$ cat src/rtl/seq_divider_pkg.sv
//------------------------------------------------------------------------------
// div_pkg : shared types and constants for the seq_divider restoring divider.
// Rev 1.0 : initial release
//------------------------------------------------------------------------------
`default_nettype none

package div_pkg;

  localparam int DW_DEFAULT = 16;

  typedef enum logic [1:0] {
    IDLE = 2'd0,
    BUSY = 2'd1,
    DONE = 2'd2
  } div_state_t;

  function automatic int iter_cnt(input int dw);
    return 2 * dw;
  endfunction

endpackage

`default_nettype wire

$ cat src/rtl/seq_divider_if.sv
//------------------------------------------------------------------------------
// seq_divider_if : operand/result handshake bundle of the sequential divider.
// Rev 1.0 : initial release
//------------------------------------------------------------------------------
`default_nettype none

interface seq_divider_if import div_pkg::*; #(
  parameter int DW = DW_DEFAULT
);

  logic              in_valid;
  logic              in_ready;
  logic [2*DW-1:0]   dividend;
  logic [DW-1:0]     divisor;
  logic              out_valid;
  logic              out_ready;
  logic [DW-1:0]     quotient;
  logic [DW-1:0]     remainder;
  logic              err;

  modport master (
    output in_valid, dividend, divisor, out_ready,
    input  in_ready, out_valid, quotient, remainder, err
  );

  modport slave (
    input  in_valid, dividend, divisor, out_ready,
    output in_ready, out_valid, quotient, remainder, err
  );

endinterface

`default_nettype wire

$ cat src/rtl/seq_divider_step.sv
//------------------------------------------------------------------------------
// div_step : one combinational restoring-division step (shift in a bit, try subtract).
// Rev 1.0 : initial release
//------------------------------------------------------------------------------
`default_nettype none

module div_step import div_pkg::*; #(
  parameter int DW = DW_DEFAULT
) (
  input  wire logic [DW-1:0] i_rem,
  input  wire logic          i_bit,
  input  wire logic [DW-1:0] i_divisor,
  output logic      [DW-1:0] o_rem,
  output logic               o_qbit
);

  logic [DW:0] w_pr;

  assign w_pr   = {i_rem, i_bit};
  assign o_qbit = (w_pr >= {1'b0, i_divisor});
  // Difference always fits DW bits when the subtract is taken (pr < 2*divisor).
  assign o_rem  = o_qbit ? DW'(w_pr - {1'b0, i_divisor}) : w_pr[DW-1:0];

endmodule

`default_nettype wire

$ cat src/rtl/seq_divider.sv
//------------------------------------------------------------------------------
// seq_divider : iterative unsigned restoring divider, 2*DW / DW -> DW quotient + remainder.
// Optional macro DIV_ERR_CHECK_EN enables the divide-by-zero/overflow fast path and err flag.
// Rev 1.0 : initial release
//------------------------------------------------------------------------------
`default_nettype none

module seq_divider import div_pkg::*; #(
  parameter int DW = DW_DEFAULT
) (
  input  wire logic   clk,
  input  wire logic   rst,
  seq_divider_if.slave bus
);

  localparam int C_NSTEP = iter_cnt(DW);
  localparam int C_CW    = $clog2(C_NSTEP + 1);

  div_state_t       r_state;
  div_state_t       w_next;
  logic [C_CW-1:0]  r_cnt;
  logic [2*DW-1:0]  r_dvd;
  logic [DW-1:0]    r_div;
  logic [DW-1:0]    r_rem;
  logic [DW-1:0]    r_qsh;
  logic [DW-1:0]    r_quotient;
  logic [DW-1:0]    r_remainder;
  logic [DW-1:0]    w_rem_nx;
  logic             w_qbit;
  logic             w_accept;
  logic             w_last;
  logic             w_fast;

  assign w_accept = bus.in_valid && (r_state == IDLE);
  assign w_last   = (r_state == BUSY) && (r_cnt == C_CW'(1));

`ifdef DIV_ERR_CHECK_EN
  assign w_fast = (bus.divisor == '0) || (bus.dividend[2*DW-1:DW] >= bus.divisor);
`else
  assign w_fast = 1'b0;
`endif

  div_step #(.DW(DW)) u_step (
    .i_rem     (r_rem),
    .i_bit     (r_dvd[2*DW-1]),
    .i_divisor (r_div),
    .o_rem     (w_rem_nx),
    .o_qbit    (w_qbit)
  );

  always_ff @(posedge clk or negedge rst) begin
    if (!rst) r_state <= IDLE;
    else      r_state <= w_next;
  end

  always_comb begin
    w_next = r_state;
    case (r_state)
      IDLE:    if (w_accept) w_next = w_fast ? DONE : BUSY;
      BUSY:    if (w_last) w_next = DONE;
      DONE:    if (bus.out_ready) w_next = IDLE;
      default: w_next = IDLE;
    endcase
  end

  always_comb begin
    bus.in_ready  = (r_state == IDLE);
    bus.out_valid = (r_state == DONE);
  end

  // Dividend shifts out MSB first; quotient bits shift in from the LSB so only the low DW survive.
  always_ff @(posedge clk or negedge rst) begin
    if (!rst) begin
      r_cnt       <= '0;
      r_dvd       <= '0;
      r_div       <= '0;
      r_rem       <= '0;
      r_qsh       <= '0;
      r_quotient  <= '0;
      r_remainder <= '0;
    end else begin
      if (w_accept) begin
        r_dvd <= bus.dividend;
        r_div <= bus.divisor;
        r_rem <= '0;
        r_qsh <= '0;
        r_cnt <= C_CW'(C_NSTEP);
        if (w_fast) begin
          r_quotient  <= '1;
          r_remainder <= (bus.divisor == '0) ? bus.dividend[DW-1:0] : '0;
        end
      end else if (r_state == BUSY) begin
        r_dvd <= {r_dvd[2*DW-2:0], 1'b0};
        r_rem <= w_rem_nx;
        r_qsh <= {r_qsh[DW-2:0], w_qbit};
        r_cnt <= r_cnt - C_CW'(1);
      end
      if (w_last) begin
        r_quotient  <= {r_qsh[DW-2:0], w_qbit};
        r_remainder <= w_rem_nx;
      end
    end
  end

`ifdef DIV_ERR_CHECK_EN
  logic r_err;

  always_ff @(posedge clk or negedge rst) begin
    if (!rst)                   r_err <= 1'b0;
    else if (w_accept && w_fast) r_err <= 1'b1;
    else if (w_last)            r_err <= 1'b0;
  end

  assign bus.err = r_err;
`else
  assign bus.err = 1'b0;
`endif

  assign bus.quotient  = r_quotient;
  assign bus.remainder = r_remainder;

endmodule

`default_nettype wire

$ cat src/flat_wrapper.sv
// flat-port wrapper written by rule: the top's interface ports become plain ports
module seq_divider_flat import div_pkg::*;
#(
  parameter int DW = DW_DEFAULT
)
  (clk, rst, bus_in_valid, bus_dividend, bus_divisor, bus_out_ready, bus_in_ready, bus_out_valid, bus_quotient, bus_remainder, bus_err);
  seq_divider_if #(.DW(DW)) bus_i ();
  input  wire logic clk;
  input  wire logic rst;
  input wire logic [$bits(bus_i.in_valid)-1:0] bus_in_valid;
  input wire logic [$bits(bus_i.dividend)-1:0] bus_dividend;
  input wire logic [$bits(bus_i.divisor)-1:0] bus_divisor;
  input wire logic [$bits(bus_i.out_ready)-1:0] bus_out_ready;
  output wire logic [$bits(bus_i.in_ready)-1:0] bus_in_ready;
  output wire logic [$bits(bus_i.out_valid)-1:0] bus_out_valid;
  output wire logic [$bits(bus_i.quotient)-1:0] bus_quotient;
  output wire logic [$bits(bus_i.remainder)-1:0] bus_remainder;
  output wire logic [$bits(bus_i.err)-1:0] bus_err;
  assign bus_i.in_valid = bus_in_valid;
  assign bus_i.dividend = bus_dividend;
  assign bus_i.divisor = bus_divisor;
  assign bus_i.out_ready = bus_out_ready;
  assign bus_in_ready = bus_i.in_ready;
  assign bus_out_valid = bus_i.out_valid;
  assign bus_quotient = bus_i.quotient;
  assign bus_remainder = bus_i.remainder;
  assign bus_err = bus_i.err;
  seq_divider #(.DW(DW)) u_core (.clk(clk), .rst(rst), .bus(bus_i));
endmodule
$ cat config.mk
export PLATFORM = ihp-sg13g2
export DESIGN_NAME = seq_divider_flat
export DESIGN_NICKNAME = d
export VERILOG_FILES = /design/src/rtl/seq_divider_pkg.sv /design/src/rtl/seq_divider_if.sv /design/src/rtl/seq_divider_step.sv /design/src/rtl/seq_divider.sv /design/src/flat_wrapper.sv
export SDC_FILE = /design/constraint.sdc
export NUM_CORES = 1
export LEC_CHECK = 0
export ABC_AREA = 0
export CORE_UTILIZATION = 40
export CTS_BUF_LIST = sg13g2_buf_8
export DETAILED_ROUTE_END_ITERATION = 8
export DONT_BUFFER_PORTS = 1
export HOLD_SLACK_MARGIN = 0.02
export PLACE_DENSITY = 0.53
export SYNTH_ARGS = -nofsm -noshare
export SYNTH_HDL_FRONTEND = slang
export SYNTH_HIERARCHICAL = 1
export SYNTH_SLANG_ARGS = --single-unit
$ cat constraint.sdc
create_clock -name clk -period 3.9 [get_ports clk]
set_clock_uncertainty 0.1 [all_clocks]
set_input_delay 0.39 -clock clk [delete_from_list [all_inputs] [get_ports clk]]
set_output_delay 0.39 -clock clk [all_outputs]
set_load 0.01 [all_outputs]
After elaboration in Yosys (flattened, before gate mapping)
Cells that the tools add are included.

storage, ports and cells
  output and inout bits = 35
  flip-flop bits (word level) = 119
  word-level logic and storage cells = 37
  input bits = 52

cells by class
  reductions and logical operators = 5
  mux-type cells = 15
  magnitude comparators = 1
  eq/ne operators = 6
  add/subtract/negate cells = 2

operators by type and width
  kind                                                   count
  2-to-1 mux 16 bit                                      5
  2-to-1 mux 32 bit                                      2
  2-to-1 mux 15 bit                                      2
  greater-or-equal comparator 17 x 16 -> 1 bit           1
  subtractor 16 bit                                      1
  2-to-1 mux 6 bit                                       2
  == test 6 x 1 -> 1 bit, second input constant          1
  2-to-1 mux 2 bit                                       3
  one-hot mux 2 bit (3 select lines)                     1
  subtractor 6 x 1 -> 6 bit, second input constant       1
  inequality test 2 x 1 -> 1 bit, second input constant  2
  AND reduction 3 bit                                    1
  == test 2 x 1 -> 1 bit, second input constant          1
  == test 2 bit, second input constant                   1
  logical AND 1 bit                                      2
  logical NOT 2 bit                                      1
  inequality test 2 bit, second input constant           1
  nonzero test 2 bit                                     1

Logic depth before layout (Yosys ltp)
Gate-level depths: netlist of the first run.

  depth after elaboration = 4
  gate-level depth with buffers = 15
  mapped depth without buffers = 11

Cells and area by module
The synthesis of the first run kept the hierarchy.

by module, submodules not included
  module       area an instance (µm²)  seq. area each (µm²)  instances  cells an instance
  seq_divider  9271.5                  5829.7                1          460
  div_step     1701.8                  0.0                   1          164

Least setup slack after synthesis of the first run
No wires, ideal clock.

  kind = flip-flop to flip-flop
  start = register u_core.r_div[1]
  end = register u_core.r_remainder[7], in the netlist u_core/bus.remainder[7]
  stages on the path, launching flop included = 14
  setup time = 122 ps
  arrival time = 1627 ps
  buffers on the path = 3
  path slack = 2051 ps
  period minus slack after synthesis = 1849 ps
  required time = 3678 ps
  path through = dfrbpq_1 nor2b_1 a221oi_1 nand4_1 nand4_1 buf_2 nand3_1 a21o_1 a22oi_1 buf_4 buf_16 nand2_2 xnor2_1 mux2_1

between the ends
  word-level cells in the longest chain between the ends = 3
  elaborated cells between the ends (all ways) = 4
  classes of those cells = 1 x add/sub; 1 x order compare; 2 x mux

RTL lines
  element                                       RTL line                RTL
  start: declaration                            seq_divider.sv:23       logic [DW-1:0] r_div;
  start signal: assignment                      seq_divider.sv:84       r_div <= bus.divisor;
  greater-or-equal comparator 17 x 16 -> 1 bit  seq_divider_step.sv:20  assign o_qbit = (w_pr >= {1'b0, i_divisor});
  net u_core.w_qbit                             seq_divider.sv:29       logic w_qbit;
  2-to-1 mux 16 bit                             seq_divider_step.sv:22  assign o_rem = o_qbit ? DW'(w_pr - {1'b0, i_divisor}) : w_pr[DW-1:0];
  net u_core.w_rem_nx[7]                        seq_divider.sv:28       logic [DW-1:0] w_rem_nx;
  2-to-1 mux 16 bit                             seq_divider.sv:98       if (w_last) begin
  end signal: assignment                        seq_divider.sv:90       r_remainder <= (bus.divisor == '0) ? bus.dividend[DW-1:0] : '0;
  end signal: assignment                        seq_divider.sv:100      r_remainder <= w_rem_nx;
  end: declaration                              seq_divider.sv:27       logic [DW-1:0] r_remainder;

The timed path passes the listed nets, and every way through them passes these cells. The select of a mux whose other input is x is not followed.
A chain may end at the register's enable or synchronous reset.

Worst setup path after layout of the first run
  start = register u_core.r_div[1]
  end = register u_core.r_remainder[0], in the netlist u_core/bus.remainder[0]

Same word-level chain as after synthesis.

==> results of run 1 <==
## cell type report
class | instances | area, um2 | area share (%)
Clock inverter | 9 | 49.0 | 0.408
Clock buffer | 49 | 1160 | 9.62
Multi-Input combinational cell | 449 | 4580 | 38.2
Timing Repair Buffer | 43 | 312 | 2.60
Inverter | 14 | 76.2 | 0.634
Sequential cell | 119 | 5830 | 48.5
Tie cell | 1 | 7.26 | 0.0604
## per-layer routing
metal / vias up / global-route usage [%]
Metal1: 2340 / -
Metal2: 2023 / 15.9
Metal3: 46 / 11.3
Metal4: 0 / 0
Metal5: - / 0
## cell usage in the layout (no fill, tap or decap), drive strengths merged, types with 13 or more instances in the layout
cell type,Yosys,layout
dfrbpq,119,119
nand2,117,117
buf,41,92
o21ai,81,81
nand3,67,67
mux2,49,49
xnor2,27,27
inv,14,23
nor2b,18,18
nor2,14,14
nand2b,13,13
a21oi,13,13
## cell families after synthesis
group / count (synthesis)
compound gates: 109
xor+xnor: 28
buf+inv: 55
flops: 119
mux: 49
other cells: 1
simple gates: 263
## registers in the layout (all words and copies together) (netlist names)
register / cells
u_core/bus.remainder: 16
u_core/r_rem: 16
u_core/bus.quotient: 16
u_core/r_cnt: 6
u_core/r_qsh: 15
u_core/r_dvd: 32
u_core/r_div: 16
u_core/r_state: 2
## worst paths after layout
| path | start | endpoint |
|---|---|---|
| setup / recovery | u_core/r_div[1] | u_core/bus.remainder[0] |
| hold / removal | rst | u_core/r_qsh[4] |
| setup reg to reg | u_core/r_div[1] | u_core/bus.remainder[0] |
| hold reg to reg | u_core/r_qsh[5] | u_core/r_qsh[6] |
| max in group asynchronous | rst | u_core/bus.remainder[8] |
| min in group clk | bus_dividend[0] | u_core/r_dvd[0] |
## critical path, cell delays in order (launching register included)
cell and delay, ns:
dfrbpq_1 0.22, nor2b_1 0.11, a221oi_1 0.20, nand4_1 0.33, nand4_1 0.23, and3_1 0.18
o21ai_1 0.07, a22oi_1 0.12, buf_1 0.21, buf_1 0.26, nand2_1 0.12, xnor2_1 0.13
mux2_1 0.13
## stage by stage
stage	hold WS (ns)	util (%)	area [um2]	worst slack, ns	instances
2_1_floorplan	0.172	-	11000	2.05	624
3_3_place_gp	0.186	40.3	10800	1.45	626
3_5_place_dp	0.188	40.3	10800	1.35	626
4_1_cts	0.0878	44.8	12000	1.34	684
5_1_grt	0.0657	44.8	12000	1.10	684
6_report	0.102	44.8	12000	1.36	684
==> key figures, run 1 <==
Routing
  • Vias per cell: 6.45
  • Via count: 4409
  • DR iter-0 viols: 174
  • Antenna violation net count after detailed routing: 0
  • DR WL/cell: 28.7 um
  • Total Routed Length: 19600 um
  • DRC errors left: 0
  • Metal3 Wirelength: 9040 um
  • First-pass detailed-route iteration total: 4
  • Metal2 Wirelength: 10400 um
  • DR top layer: Metal4
  • Routed wl Metal4: 190 um

Clocking
  • CTS sink cnt: 119
  • TritonCTS buffer count: 49
  • Bufs on Longest Clock Path: 3
  • Root Driver: buf_8
  • Post-CTS setup buffer count: 0
  • Skew-Pair Late Insertion Delay: 0.30 ns
  • CTS tree: built
  • CTS H-tree lvls: 5
  • Clock Pin Slew Worst Setup and Hold Paths: 0.02 ns
  • Post-CTS sizing: 0
  • Hold Buf Count CTS: 0

Yosys
  • Cells after Synth: 624
  • Most used flip-flop cell after synthesis: dfrbpq_1
  • Top-count cell post-synth: dfrbpq_1
  • Largest family of logic cells by synthesized area: simple AND/OR/NAND/NOR gates
  • Post-synth top area share: 53.1%
  • Cell type with the highest aggregate area in the netlist: dfrbpq_1
  • Main area contributors after synthesis: dfrbpq_1 53%, mux2_1 8.1%, nand2_1 7.1%
  • Compound-Gate Fraction of Synth Area: 9.51%
  • Mux share of post-synthesis cell area: 8.10%
  • Ys Warns: 5
  • FF+latch count, synth: 119
  • Seq/Total Area, Yosys: 53.1%
  • Synth Cell Area: 11000 um2
  • Post-synthesis xor/xnor area fraction: 3.70%
  • Post-synth top cells: 119 x dfrbpq_1, 108 x nand2_1, 81 x o21ai_1
  • Yosys cell types: 33
  • Syn Area/Cell: 17.6 um2
  • Syn Nets: 676
  • Simple-Gate Fraction of Synth Area: 20.5%

Global routing
  • Global Route Usage Sum: 6.69%
  • Grt ovf: 0
  • Vias in the first global route: 4655
  • First-pass GRT wire length: 30800 um
  • Initial antenna violation count: 0
  • Largest net degree at the start of global routing: 120

Critical path
  • Arrival @ worst endpoint: 2.62 ns
  • R2R cell count: 12
  • Required time worst endpoint: 3.98 ns
  • R2R setup slack: 1.36 ns
  • Crit end category: flip-flop
  • Crit Path Class: flip-flop to flip-flop
  • Peak fanout along the critical path: 8
  • Startpoint Class: flip-flop

Floorplanning
  • DIE HEIGHT: 201 um
  • Starting density of the core: 40.9%
  • DIE WIDTH: 201 um
  • Die area: 40300 um2
  • CORE AREA: 26800 um2
  • I/O pins: 87
  • Row Count: 43
  • Tapcells: 0

Placement
  • Detail Placement HPWL: 13900 um
  • I/O Buffers: 0
  • GP Congestion: 0.518

Timing
  • Final count of hold timing violations: 0
  • Max-fanout violation count: 1
  • Final Max Tran Viols: 0
  • Achievable Freq: 394 MHz
  • Worst slew margin: 86.2%
  • Final period util: 65.1%
  • TNS Setup: 0 ns
  • Final setup vio count: 0
  • Least-Margin Pin Slew: 0.345 ns
  • RSZ-0062 raised after global routing: false
  • Crit path time final: 2.54 ns

Run status
  • Failing checks: max-fanout violations
  • Outcome: complete, but fails checks

Run
  • Number of max-cap violations: 0

Final layout
  • Fillcell total: 1596
  • Nets@finish: 729
  • Synthesis-to-layout area growth: 9.49%
  • Share of cells above drive strength 1: 8.77%
  • Ant diodes: 0

Min path
  • Hold crit path type: input pin to async pin
Power of run 1 is not shown: default switching activity piles up to over one toggle a cycle in this logic, so the estimate is an artifact.
==> run 2, diff against run 1 <==
--- a/config.mk
+++ b/config.mk
@@ -5,7 +5,7 @@
 export SDC_FILE = /design/constraint.sdc
 export NUM_CORES = 1
 export LEC_CHECK = 0
-export ABC_AREA = 0
+export ABC_AREA = 1
 export CORE_UTILIZATION = 40
 export CTS_BUF_LIST = sg13g2_buf_8
 export DETAILED_ROUTE_END_ITERATION = 8
==> constraint.sdc (replaced) <==
create_clock -name clk -period 2.64 [get_ports clk]
set_clock_uncertainty 0.1 [all_clocks]
set_input_delay 0.264 -clock clk [delete_from_list [all_inputs] [get_ports clk]]
set_output_delay 0.264 -clock clk [all_outputs]
set_load 0.01 [all_outputs]
==> run 2 against run 1 <==
Against the previous run: the flow finishes with violations (negative hold slack, max-fanout violations); cell count rose by 13%; utilization rose by 4.0 points; critical path type unchanged; non-clock buffer count grew 51; sequential share of layout area fell by 2.2 points; flip-flop and latch count unchanged; cell area increased by 4.8%; maximum frequency up 9.1%; worst hold slack worse by 0.12 ns.
==> key figures, run 2 <==
Routing
  • Via count: 4551 (+3.2%)
  • DRC errors left: 0 (unchanged)
  • Total Routed Length: 19800 um (+1.1%)
  • Antenna violation net count after detailed routing: 0 (unchanged)
  • Vias per cell: 5.89 (-8.7%)
  • DR WL/cell: 25.6 um (-11%)
  • First-pass detailed-route iteration total: 4 (unchanged)
  • DR iter-0 viols: 227 (+30%)

Final layout
  • Number of flip-flops in the largest register: 32 (unchanged)
  • Share of cells above drive strength 1: 13.8% (+5.1 points)
  • Synthesis-to-layout area growth: 18.3%
  • Commonest non-fill, non-tap cell in the layout: nand2_1
  • Nets@finish: 818 (+12%)
  • Fillcell total: 1520 (-4.8%)
  • Ant diodes: 0 (unchanged)
  • Most frequent cells in the layout: 181 x nand2_1, 119 x dfrbpq_1, 59 x inv_1
  • Top reg by flops: u_core/r_dvd

Timing
  • Final Max Tran Viols: 0 (unchanged)
  • Crit path time final: 2.33 ns (-0.211 ns)
  • RSZ-0062 raised after global routing: false
  • Final hold slack: -0.0157 ns (-0.118 ns)
  • Max-fanout violation count: 1 (unchanged)
  • Final period util: 88.2% (+23 points)
  • Achievable Freq: 429 MHz (+9.1%)
  • TNS Setup: 0 ns (unchanged)
  • Final count of hold timing violations: 46 (+46)
  • Worst slew margin: 87.6% (+1.4 points)
  • Final setup vio count: 0 (unchanged)
  • Least-Margin Pin Slew: 0.311 ns (-0.0344 ns)

Placement
  • I/O Buffers: 0 (unchanged)
  • Detail Placement HPWL: 13900 um (+0.13%)
  • GP Congestion: 0.506 (-2.2%)

Yosys
  • Cells after Synth: 653 (+4.6%)
  • Top-count cell post-synth: nand2_1
  • Syn Nets: 705 (+4.3%)
  • Post-synth top area share: 54.8% (+1.6 points)
  • FF+latch count, synth: 119 (unchanged)
  • Seq/Total Area, Yosys: 54.8% (+1.6 points)
  • Cell type with the highest aggregate area in the netlist: dfrbpq_1
  • Post-synth top cells: 181 x nand2_1, 119 x dfrbpq_1, 51 x nand3_1
  • Ys Warns: 5 (unchanged)
  • Yosys cell types: 28 (-15%)
  • Most used flip-flop cell after synthesis: dfrbpq_1
  • Main area contributors after synthesis: dfrbpq_1 55%, nand2_1 12%, nand2_2 4.6%
  • Synth Cell Area: 10600 um2 (-3.0%)
  • Syn Area/Cell: 16.3 um2 (-7.3%)

Power
  • Power, Total: 8.45 mW
  • Leak Pwr: 908 nW
  • Power density over the cells: 671 nW/um2
  • Max VDD drop: 0.0103 V

Global routing
  • Initial antenna violation count: 0 (unchanged)
  • Vias in the first global route: 4852 (+4.2%)
  • First-pass GRT wire length: 31400 um (+2.2%)
  • Largest net degree at the start of global routing: 108 (-10%)
  • Grt ovf: 0 (unchanged)
  • Global Route Usage Sum: 6.97% (+0.28 points)

Clocking
  • CTS sink cnt: 119 (unchanged)
  • Clock Pin Slew Worst Setup and Hold Paths: 0.02 ns (about the same)
  • Post-CTS setup buffer count: 0 (unchanged)
  • Post-CTS sizing: 0 (unchanged)
  • Skew-Pair Late Insertion Delay: 0.30 ns (about the same)
  • CTS H-tree lvls: 5 (unchanged)
  • CTS tree: built
  • Bufs on Longest Clock Path: 3 (unchanged)
  • Root Driver: buf_8
  • TritonCTS buffer count: 49 (unchanged)

Critical path
  • Arrival @ worst endpoint: 2.41 ns (-0.21 ns)
  • Crit end category: flip-flop
  • Critical R2R Launch: u_core/r_dvd[31]
  • Peak fanout along the critical path: 8 (unchanged)
  • Slowest CP cell: dfrbpq_1
  • Startpoint Class: flip-flop
  • Crit-path cells: nor2_2 > o21ai_1 > nand2_1 > nand2_2 > nand2_2 > nand3_1 > nand3_1 > nand2_2 > nand3_1 > nand2_2 > nand3_1 > nand2_2 > nand2_2 > nand2_2 > nand2_2 > nand2_2 > nand2_2 > nand2_2 > buf_1 > buf_1 > nand3_1 > o21ai_1 > nand3_1 > nand2_1
  • CP max stage delay: 0.21 ns (-0.12 ns)
  • Crit-path most repeated cell: nand2_2
  • Crit Path Class: flip-flop to flip-flop
  • CP Launch Point: u_core/r_dvd[31]
  • Required time worst endpoint: 2.72 ns (-1.26 ns)

Floorplanning
  • CORE AREA: 25800 um2 (-3.7%)
  • Tapcells: 0 (unchanged)
  • Row Count: 42 (-2.3%)
  • DIE WIDTH: 198 um (-1.2%)
  • DIE HEIGHT: 198 um (-1.2%)
  • Die area: 39300 um2 (-2.5%)
  • Starting density of the core: 41.2% (+0.32 points)
  • I/O pins: 87 (unchanged)

Min path
  • Hold crit path type: input pin to async pin

Run status
  • Outcome: complete, but fails checks
  • Failing checks: negative hold slack, max-fanout violations

Run
  • Number of max-cap violations: 0 (unchanged)
## run 2: changes by cell type in the layout (fill, tap and decap cells not counted), sizes merged, moves of 6 or more
cell | previous run | this run
nor2 | 14 | 27
o21ai | 81 | 47
mux2 | 49 | 16
nor2b | 18 | 8
nand2 | 117 | 226
xnor2 | 27 | 14
nand2b | 13 | 7
nand4 | 6 | 0
nand3 | 67 | 51
dlygate4sd3 | 0 | 49
a22oi | 5 | 31
inv | 23 | 64
## run 2: critical path: cells and delay by family, from the launching register on
kind                   cells  cell delay [ns]
and+or+nand+nor           20             1.40
DFF                        1             0.21
AOI/OAI and AO/OA          2             0.22
buffers and inverters      2             0.29
## run 2: per-layer routing
metal | global-route usage, % | wire length [um]
Metal3 | 11.9 | 9430
Metal2 | 16.4 | 10300
Metal4 | 0 | 100
Metal5 | 0 | 0
## run 2: area by class of cell
| type | instances | area (um2) | share of cell area (%) |
|---|---|---|---|
| Inverter | 55 | 323 | 2.56 |
| Multi-Input combinational cell | 446 | 4100 | 32.6 |
| Sequential cell | 119 | 5830 | 46.3 |
| Clock buffer | 49 | 1160 | 9.18 |
| Tie cell | 1 | 7.26 | 0.0576 |
| Timing Repair Buffer | 94 | 1130 | 8.95 |
| Clock inverter | 9 | 49.0 | 0.389 |
## run 2: stage by stage
| step | std cells | cell area, um2 | setup slack [ns] | utilization [%] |
|---|---|---|---|---|
| CTS | 771 | 12600 | 0.327 | 48.7 |
| detailed placement | 664 | 10600 | 0.341 | 40.9 |
| finish | 773 | 12600 | 0.311 | 48.7 |
| floorplan | 653 | 10600 | 0.765 | - |
| global route | 773 | 12600 | 0.0861 | 48.7 |
| global placement | 664 | 10600 | 0.403 | 40.9 |
## run 2: repair_timing
item,CTS,global route
hold buffers,49,0
endpoints found under the setup margin,0,0
endpoints found under the hold margin,61,0
## run 2: final timing paths
check | to | slack (ns) | depth (start not counted)
max | u_core/bus.remainder[7] | 0.31 | 24
min | u_core/r_dvd[8] | -0.02 | 0
max reg2reg | u_core/bus.remainder[7] | 0.31 | 24
min reg2reg | u_core/r_cnt[5] | 0.19 | 2
max in group asynchronous | u_core/r_dvd[28] | 1.81 | 2
min in group clk | u_core/r_dvd[31] | 0.03 | 2
## run 2: cell families after synthesis
family	share of synthesized area, %
xor+xnor	2.32
mux	2.73
buf+inv	6.65
other cells	0.0682
compound gates	8.68
flops	54.8
simple gates	24.8
## run 2: report_power, final
| part | switching (mW) | internal (mW) | total (mW) |
|---|---|---|---|
| clock network | 0.623 | 1.36 | 1.99 |
| logic | 1.43 | 0.994 | 2.43 |
| registers | 0.418 | 3.61 | 4.03 |
Power figures use the tool's default switching activity.
